### config.mk
export PLATFORM = ihp-sg13g2
export DESIGN_NAME = icache_fill_ctrl_flat
export DESIGN_NICKNAME = d
export VERILOG_FILES = /design/src/rtl/icache_fill_ctrl_if.sv /design/src/rtl/icache_fill_ctrl.sv /design/src/flat_wrapper.sv
export SDC_FILE = /design/constraint.sdc
export NUM_CORES = 2
export LEC_CHECK = 0
export BUFFER_PORTS_ARGS = -buffer_cell sg13g2_buf_2
export CORE_ASPECT_RATIO = 0.9
export CORE_MARGIN = 20
export CORE_UTILIZATION = 44
export CTS_CLUSTER_SIZE = 7
export DETAILED_ROUTE_END_ITERATION = 8
export GPL_TIMING_DRIVEN = 0
export SYNTH_ARGS = -nofsm -noshare
export SYNTH_HDL_FRONTEND = slang
export SYNTH_MEMORY_MAX_BITS = 65536
export SYNTH_SLANG_ARGS = --single-unit
### constraint.sdc
create_clock -name clk -period 4.1 [get_ports clk]
set_input_delay 0.82 -clock clk [delete_from_list [all_inputs] [get_ports clk]]
set_output_delay 0.82 -clock clk [all_outputs]
set_load 0.02 [all_outputs]
### src/rtl/icache_fill_ctrl_if.sv
// Bundle between the IF stage, the instruction cache and the multi-cycle main memory.
// fsm_state mirrors the fill controller state for checkers: 0 = IDLE, 1 = FILL.
interface icache_fill_ctrl_if;
  // Fetch side: when req_en is high, instr_out is consumed only if stall is low.
  // Memory side: mem_en is a one-cycle read request that is always accepted, and
  // mem_data_valid marks one returned word, with responses in request order.
  logic        req_en;
  logic [15:0] req_addr;
  logic [15:0] instr_out;
  logic        stall;
  logic        mem_en;
  logic [15:0] mem_addr;
  logic [15:0] mem_data_in;
  logic        mem_data_valid;
  logic        fsm_state;

  modport master (
    output req_en, req_addr, mem_data_in, mem_data_valid,
    input  instr_out, stall, mem_en, mem_addr, fsm_state
  );

  modport slave (
    input  req_en, req_addr, mem_data_in, mem_data_valid,
    output instr_out, stall, mem_en, mem_addr, fsm_state
  );
endinterface

### src/rtl/icache_fill_ctrl.sv
// Direct-mapped instruction cache. Hits are served in the same cycle, and misses stall the fetch
// while the whole line is streamed in from a fixed-latency, in-order memory.
module icache_fill_ctrl #(
  parameter int BLOCKS  = 32,
  parameter int WORDS   = 8,
  parameter int MEM_LAT = 4
) (
  input logic               clk,
  input logic               rst,
  icache_fill_ctrl_if.slave bus
);
  localparam int IDX_W = $clog2(BLOCKS);
  localparam int OFF_W = $clog2(WORDS);
  localparam int TAG_W = 15 - IDX_W - OFF_W;
  localparam int CNT_W = OFF_W + 1;

  if (MEM_LAT < 1) begin : g_lat_check
    $error("icache_fill_ctrl: MEM_LAT must be at least 1");
  end

  typedef enum logic {IDLE = 1'b0, FILL = 1'b1} state_t;

  state_t           state;
  logic [TAG_W-1:0] fill_tag;
  logic [IDX_W-1:0] fill_index;
  logic [CNT_W-1:0] issue_cnt;
  logic [OFF_W-1:0] recv_cnt;
  logic [BLOCKS-1:0] valid;

  logic [15:0]      data_mem [BLOCKS*WORDS];
  logic [TAG_W-1:0] tag_mem  [BLOCKS];

  logic [TAG_W-1:0] req_tag;
  logic [IDX_W-1:0] req_index;
  logic [OFF_W-1:0] req_word;
  logic             hit;
  logic             fill_write;
  logic             last_word;

  assign req_tag   = bus.req_addr[15 -: TAG_W];
  assign req_index = bus.req_addr[OFF_W+1 +: IDX_W];
  assign req_word  = bus.req_addr[1 +: OFF_W];

  assign hit        = bus.req_en & valid[req_index] & (tag_mem[req_index] == req_tag);
  assign fill_write = (state == FILL) & bus.mem_data_valid & ~rst;
  assign last_word  = (recv_cnt == OFF_W'(WORDS - 1));

  // The output is forced to zero whenever the fetch is stalled, so a stalled consumer never sees stale line data.
  assign bus.stall     = (state == FILL) | (bus.req_en & ~hit);
  assign bus.instr_out = ((state == IDLE) && hit) ? data_mem[{req_index, req_word}] : 16'h0000;
  assign bus.fsm_state = state;

  always_ff @(posedge clk) begin
    if (fill_write) begin
      data_mem[{fill_index, recv_cnt}] <= bus.mem_data_in;
      if (last_word) begin
        tag_mem[fill_index] <= fill_tag;
      end
    end
  end

  always_ff @(posedge clk) begin
    if (rst) begin
      state        <= IDLE;
      valid        <= '0;
      issue_cnt    <= '0;
      recv_cnt     <= '0;
      fill_tag     <= '0;
      fill_index   <= '0;
      bus.mem_en   <= 1'b0;
      bus.mem_addr <= 16'h0000;
    end else begin
      case (state)
        IDLE: begin
          bus.mem_en <= 1'b0;
          if (bus.req_en && !hit) begin
            // The victim line is invalidated up front, so a partially overwritten line can never hit.
            state             <= FILL;
            fill_tag          <= req_tag;
            fill_index        <= req_index;
            valid[req_index]  <= 1'b0;
            bus.mem_en        <= 1'b1;
            bus.mem_addr      <= {req_tag, req_index, OFF_W'(0), 1'b0};
            issue_cnt         <= CNT_W'(1);
            recv_cnt          <= '0;
          end
        end
        FILL: begin
          if (issue_cnt < CNT_W'(WORDS)) begin
            bus.mem_en   <= 1'b1;
            bus.mem_addr <= {fill_tag, fill_index, issue_cnt[OFF_W-1:0], 1'b0};
            issue_cnt    <= issue_cnt + CNT_W'(1);
          end else begin
            bus.mem_en <= 1'b0;
          end
          // Completion is driven by the responses rather than by a cycle count, so latency jitter is tolerated.
          if (bus.mem_data_valid) begin
            recv_cnt <= recv_cnt + OFF_W'(1);
            if (last_word) begin
              valid[fill_index] <= 1'b1;
              state             <= IDLE;
              issue_cnt         <= '0;
              recv_cnt          <= '0;
              bus.mem_en        <= 1'b0;
            end
          end
        end
        default: state <= IDLE;
      endcase
    end
  end
endmodule

### src/flat_wrapper.sv
// flat-port wrapper written by rule: the top's interface ports become plain ports
module icache_fill_ctrl_flat 
#(
  parameter int BLOCKS  = 32,
  parameter int WORDS   = 8,
  parameter int MEM_LAT = 4
)
  (clk, rst, bus_req_en, bus_req_addr, bus_mem_data_in, bus_mem_data_valid, bus_instr_out, bus_stall, bus_mem_en, bus_mem_addr, bus_fsm_state);
  icache_fill_ctrl_if bus_i ();
  input logic clk;
  input logic rst;
  input wire logic [$bits(bus_i.req_en)-1:0] bus_req_en;
  input wire logic [$bits(bus_i.req_addr)-1:0] bus_req_addr;
  input wire logic [$bits(bus_i.mem_data_in)-1:0] bus_mem_data_in;
  input wire logic [$bits(bus_i.mem_data_valid)-1:0] bus_mem_data_valid;
  output wire logic [$bits(bus_i.instr_out)-1:0] bus_instr_out;
  output wire logic [$bits(bus_i.stall)-1:0] bus_stall;
  output wire logic [$bits(bus_i.mem_en)-1:0] bus_mem_en;
  output wire logic [$bits(bus_i.mem_addr)-1:0] bus_mem_addr;
  output wire logic [$bits(bus_i.fsm_state)-1:0] bus_fsm_state;
  assign bus_i.req_en = bus_req_en;
  assign bus_i.req_addr = bus_req_addr;
  assign bus_i.mem_data_in = bus_mem_data_in;
  assign bus_i.mem_data_valid = bus_mem_data_valid;
  assign bus_instr_out = bus_i.instr_out;
  assign bus_stall = bus_i.stall;
  assign bus_mem_en = bus_i.mem_en;
  assign bus_mem_addr = bus_i.mem_addr;
  assign bus_fsm_state = bus_i.fsm_state;
  icache_fill_ctrl #(.BLOCKS(BLOCKS), .WORDS(WORDS), .MEM_LAT(MEM_LAT)) u_core (.clk(clk), .rst(rst), .bus(bus_i));
endmodule
Word-level counts from Yosys, hierarchy flattened. Memory sizes are Yosys's and may differ from the RTL's. Cells that the tools add are included.

$add $sub $neg: 2. $lt $le $gt $ge: 5. Eq/ne operators: 6. Multiplexer cells: 36. Bitwise logic cells: 12. Reductions and logical operators: 9.

Operators with widths (number): two-way mux 32 bit (3); case mux 32 bit (2 select lines) (1); two-way mux 16 bit (3); bitwise AND 32 bit (1); inverter 32 bit (1); bitwise OR 32 bit (1); case mux 16 bit (2 select lines) (1); two-way mux 4 bit (4); two-way mux 1 bit (14); < comparator 5 x 6 -> 1 bit, second input constant (2); demux 1 bit (select 5 bit) (2); >= comparator 5 x 1 -> 1 bit, second input constant (2); two-way mux 3 bit (3); != test 2 bit, second input constant (4); case mux 4 bit (2 select lines) (1); == test 7 bit (1); case mux 3 bit (2 select lines) (1); AND reduction 2 bit (3); bitwise AND 1 bit (5); binary-select mux 1 bit (select 5 bit) (1); adder 4 x 1 -> 4 bit, second input constant (1); logical AND 1 bit (4); < comparator 4 bit, second input constant (1); case mux 1 bit (2 select lines) (2); other kinds (6) (8).

Register bits after elaboration: 69. Memory bits (writable): 4320. Output and inout bits: 35. Memories: 2.

Memory list: u_core.data_mem (depth 256, width 16, rd ports 1, clocked after memory_dff 0, write ports 1, line icache_fill_ctrl.sv:30) `logic [15:0] data_mem [BLOCKS*WORDS];`; u_core.tag_mem (depth 32, width 7, rd ports 1, clocked after memory_dff 0, write ports 1, line icache_fill_ctrl.sv:31) `logic [TAG_W-1:0] tag_mem [BLOCKS];`.

Depth between registers and ports, before layout.
Depth after elaboration: 8. Gate-level depth with buffers: 16.

Worst setup path after synthesis. OpenSTA, ideal clock, no wires.

Kind: input to output. From: input bus_req_addr[5]. To: output bus_instr_out[12]. Data arrival time: 2.339 ns. Required time: 3.280 ns. Slack: 0.941 ns. Stages: 14. Cell sequence: buf_16 -> buf_16 -> buf_16 -> mux2_1 -> nand3_1 -> nand4_1 -> nor4_1 -> xnor2_1 -> nor4_2 -> buf_4 -> nand3_1 -> buf_4 -> buf_16 -> a21oi_2.

Word-level cells in the longest chain between the ends: 6.

RTL lines: from (decl) (line flat_wrapper.sv:13) `input wire logic [$bits(bus_i.req_addr)-1:0] bus_req_addr;`; parallel branches: the longest is 5 deep, another holds memory read (32 x 7 bit); two-way mux 16 bit (*) (line icache_fill_ctrl.sv:50) `assign bus.instr_out = ((state == IDLE) && hit) ? data_mem[{req_index, req_word}] : 16'h0000;`; to (decl) (line flat_wrapper.sv:16) `output wire logic [$bits(bus_i.instr_out)-1:0] bus_instr_out;`.

Mark *: on every way between the ends. The select of a mux whose other input is x is not followed.

Final worst setup path.
From: input bus_req_addr[1]. To: output bus_instr_out[9].

Word-level cells in the longest chain between the ends: 2.

RTL lines (line): memory read (256 x 16 bit); two-way mux 16 bit (icache_fill_ctrl.sv:50).

Every way passes these cells.

==> results.txt <==
Clock latency at the later pin of the worst-skew pair: 610 ps
Final RePlAce weighted congestion: 0.581
TritonCTS Buffers: 824
Slew at the pin closest to its max-slew limit: 1090 ps
Number of max-fanout violations in the final report: 22
Clock network fraction of total power: 0.406
Final critical-path share of the clock period: 1.26
Peak clock frequency supported by timing: 0.194 GHz
Global Route Metal3 Usage: 0.363
Sequential fraction of the synthesis area: 0.576
Share of layout cells above drive strength 1: 0.128
Yosys warning total: 1
Number of clock sinks seen by CTS: 4,388
Most frequent cell after synthesis: sg13g2_mux2_1
Worst R2R Start: u_core.fill_index[2]
Power spent charging and discharging nets: 0.0195 W
Post-synthesis cell type with the largest combined area: sg13g2_dfrbpq_1
Initial detailed-routing violation count: 18,900
Initial Utilization: 0.442
Number of antenna violations at the first check in global routing: 75
DP HPWL: 1,260,000 um
Top_reg_cell synth: sg13g2_dfrbpq_1
Worst Slack Setup Final: -1060 ps
Average cell area after synthesis: 28.2 um2
Switching power as a share of total power: 0.177
Total cell area at the placement stage: 417,000 um2
Die area: 923,000 um2
DRC Markers: 0
Crit path required time: 3280 ps
Count of cells along the worst register-to-register path: 13
Final setup violation count: 16
Post-detailed-route via-to-cell ratio: 7.31
Slack of the worst reg-to-reg path: 210 ps
Global routing Metal4 resource utilization: 0.0650
Taps Inserted: 0
Count of hold-fix buffers inserted at cts: 0
Post-Route Setup TNS: -10,760 ps
Peak supply drop: 0.00843 V
Seq pwr share: 0.531
Std-Cell Rows: 230
Die width: 1010 um
Normalized max-slew margin: 0.566
Largest fanout on the critical path: 8
Violated checks: max-fanout violations, negative setup slack
Most utilized layer in the global route result: Metal2
Post-placement setup slack: -4960 ps
Number of port buffers: 43
Final hold slack: 314 ps
HP Class: reg2reg
Max cap viols: 0
Summed instance area of the synthesized netlist: 373,000 um2
First-pass GRT wire length: 1,900,000 um
Via count of the first global-routing pass: 138,000
Largest net degree at the start of global routing: 17
Critical path start-end classification: in2out
Overall power after layout: 0.110 W
Final standard cell area without fillers: 470,000 um2
Length of routed Metal4 wiring: 189,000 um
Routed length per placed instance: 77.7 um
Number of vias in the routed layout: 147,000
RSZ-0062 raised after global routing: yes
Netlist cell types: 39
Part of the power in combinational logic: 0.063
Post-Route Skew: 19.8 ps
Start point of the worst min-delay path: u_core.data_mem[181][7]
Maximum buffer depth of the clock tree: 5
Global-route congestion overflow total: 0
Top cells by area, synth: sg13g2_dfrbpq_1, sg13g2_mux2_1, sg13g2_mux4_1, sg13g2_buf_2, sg13g2_buf_1
CTS clk-pin slew, worst paths: 20 ps
Cells after Synth: 13,200
Internal power: 0.0906 W
Status: finished, violations left
Worst hold path cell count: 1
I/O Pins: 71
Die Ht: 914 um
Commonest cells in the synthesized netlist: sg13g2_mux2_1, sg13g2_dfrbpq_1, sg13g2_mux4_1
Metal3 wire len: 733,000 um
Residual antenna-violating net count after detailed routing: 0
Leakage power summed over all cells: 27,200 nW
Area of the core region: 843,000 um2
Metal2 capacity usage during global routing: 0.388
Final number of max-transition violations: 0
Sink of the worst hold path: u_core.data_mem[181][7]
Pwr/cell area: 234 nW/um2
Critical Path End Type: output port
Startpoint types: input port
Clock Root Buffer: sg13g2_buf_16
Count of state elements after synthesis: 4,388
CTS tree: built
CP arrival: 4340 ps
Worst r2r dst: u_core.data_mem[111][4]
Final period demand of the worst path: 5160 ps
All-Layer GR Usage: 0.210
Iteration count of the initial detailed-routing pass: 6
Area Growth Syn to Fin: 26.1%
Top-area cell type share of the netlist area: 0.576
Number of hold violations in the final report: 0
Routed length on Metal2: 577,000 um
Total number of H-tree levels: 7
Final net count: 20,100
Post-Route WL: 1,560,000 um
## through the flow
step | utilization | instances
floorplan | - | 17600
global placement | 0.481 | 17600
detailed placement | 0.494 | 19000
CTS | 0.555 | 20000
global route | 0.557 | 20000
finish | 0.558 | 20100
## cell families after synthesis
| group | after synthesis | share of synthesized area |
|---|---|---|
| muxes | 5939 | 0.350 |
| other | 2 | 0.0000389 |
| AOI/OAI and AO/OA | 400 | 0.0106 |
| xor gates and xnor gates | 7 | 0.000272 |
| buffers and inverters | 1606 | 0.0433 |
| DFF | 4388 | 0.576 |
| and+or+nand+nor | 874 | 0.0200 |
## cell usage in the layout, fill, tap and decap left out, drive strengths merged
cell type	n
or3	1
and4	4
and3	4
dfrbpq	4388
or4	1
and2	48
tielo	1
nand2	337
nand3	140
nand3b	10
mux2	4803
nand4	50
a21oi	181
buf	4018
tiehi	4388
nor3	15
nor2	82
a22oi	84
nor2b	76
antennanp	78
a221oi	22
or2	32
nor4	14
mux4	1136
a21o	6
xor2	4
o21ai	107
inv	11
nand2b	60
xnor2	3
## worst max-delay path, stage by stage
cell,delay [ps]
sg13g2_buf_8,90
sg13g2_buf_16,100
sg13g2_buf_16,90
sg13g2_buf_2,230
sg13g2_buf_4,350
sg13g2_buf_2,300
sg13g2_buf_4,340
sg13g2_nor2b_1,80
sg13g2_a21oi_1,170
sg13g2_o21ai_1,210
sg13g2_a221oi_1,270
sg13g2_nor4_2,140
sg13g2_a221oi_1,490
sg13g2_a21oi_2,420
sg13g2_buf_8,170
## flip-flops by register name, summed over array words and instances, names as in the netlist
| signal | count |
|---|---|
| u_core.bus.fsm_state | 1 |
| u_core.bus.mem_addr | 15 |
| u_core.bus.mem_en | 1 |
| u_core.data_mem | 4096 |
| u_core.fill_index | 5 |
| u_core.fill_tag | 7 |
| u_core.issue_cnt | 4 |
| u_core.recv_cnt | 3 |
| u_core.tag_mem | 224 |
| u_core.valid | 32 |
## how the worst max path moves through the flow
stage                                from                end  slack (ps)  cells after the start
after global routing      bus_req_addr[2]   bus_instr_out[0]       -1030                     15
after global placement    bus_req_addr[4]   bus_instr_out[0]       -2580                     11
after CTS                 bus_req_addr[3]   bus_instr_out[0]        -960                     20
final                     bus_req_addr[1]   bus_instr_out[9]       -1060                     15
after floorplan           bus_req_addr[5]  bus_instr_out[12]         940                     14
after detailed placement  bus_req_addr[5]   bus_instr_out[5]       -4960                     19
## power groups by stage
stage               combinational [W]  clock (W)  sequential (W)
global placement              0.00531          0          0.0589
global route                  0.00692     0.0455          0.0585
detailed placement            0.00601          0          0.0589
CTS                           0.00656     0.0439          0.0585
floorplan                     0.00278          0          0.0589
finish                        0.00691     0.0447          0.0585
## routing by layer
| metal | vias up | part of all wire |
|---|---|---|
| Metal3 | 9941 | 0.47 |
| Metal2 | 72800 | 0.37 |
| Metal4 | 1403 | 0.12 |
| Metal1 | 62700 | - |
| Metal5 | - | 0.041 |
## what timing repair did
item	CTS	global route
setup buffers	201	65
gates cloned	0	0
gates resized for setup	1504	145
endpoints found under the setup margin	25	17
pin swaps	75	59
## cell type report
| type | instances | area, um2 |
|---|---|---|
| fillers | 40600 | 373000 |
| clock buffers | 837 | 38000 |
| flip-flops and latches | 4388 | 215000 |
| inverters | 10 | 58.1 |
| plain buffers | 1589 | 21600 |
| repair buffers | 1592 | 21300 |
| diodes | 78 | 425 |
| tie cells | 4389 | 31900 |
| clock inverters | 1 | 5.44 |
| multi-input cells | 7220 | 142000 |
No activity file was read; power rests on OpenSTA's default activity.
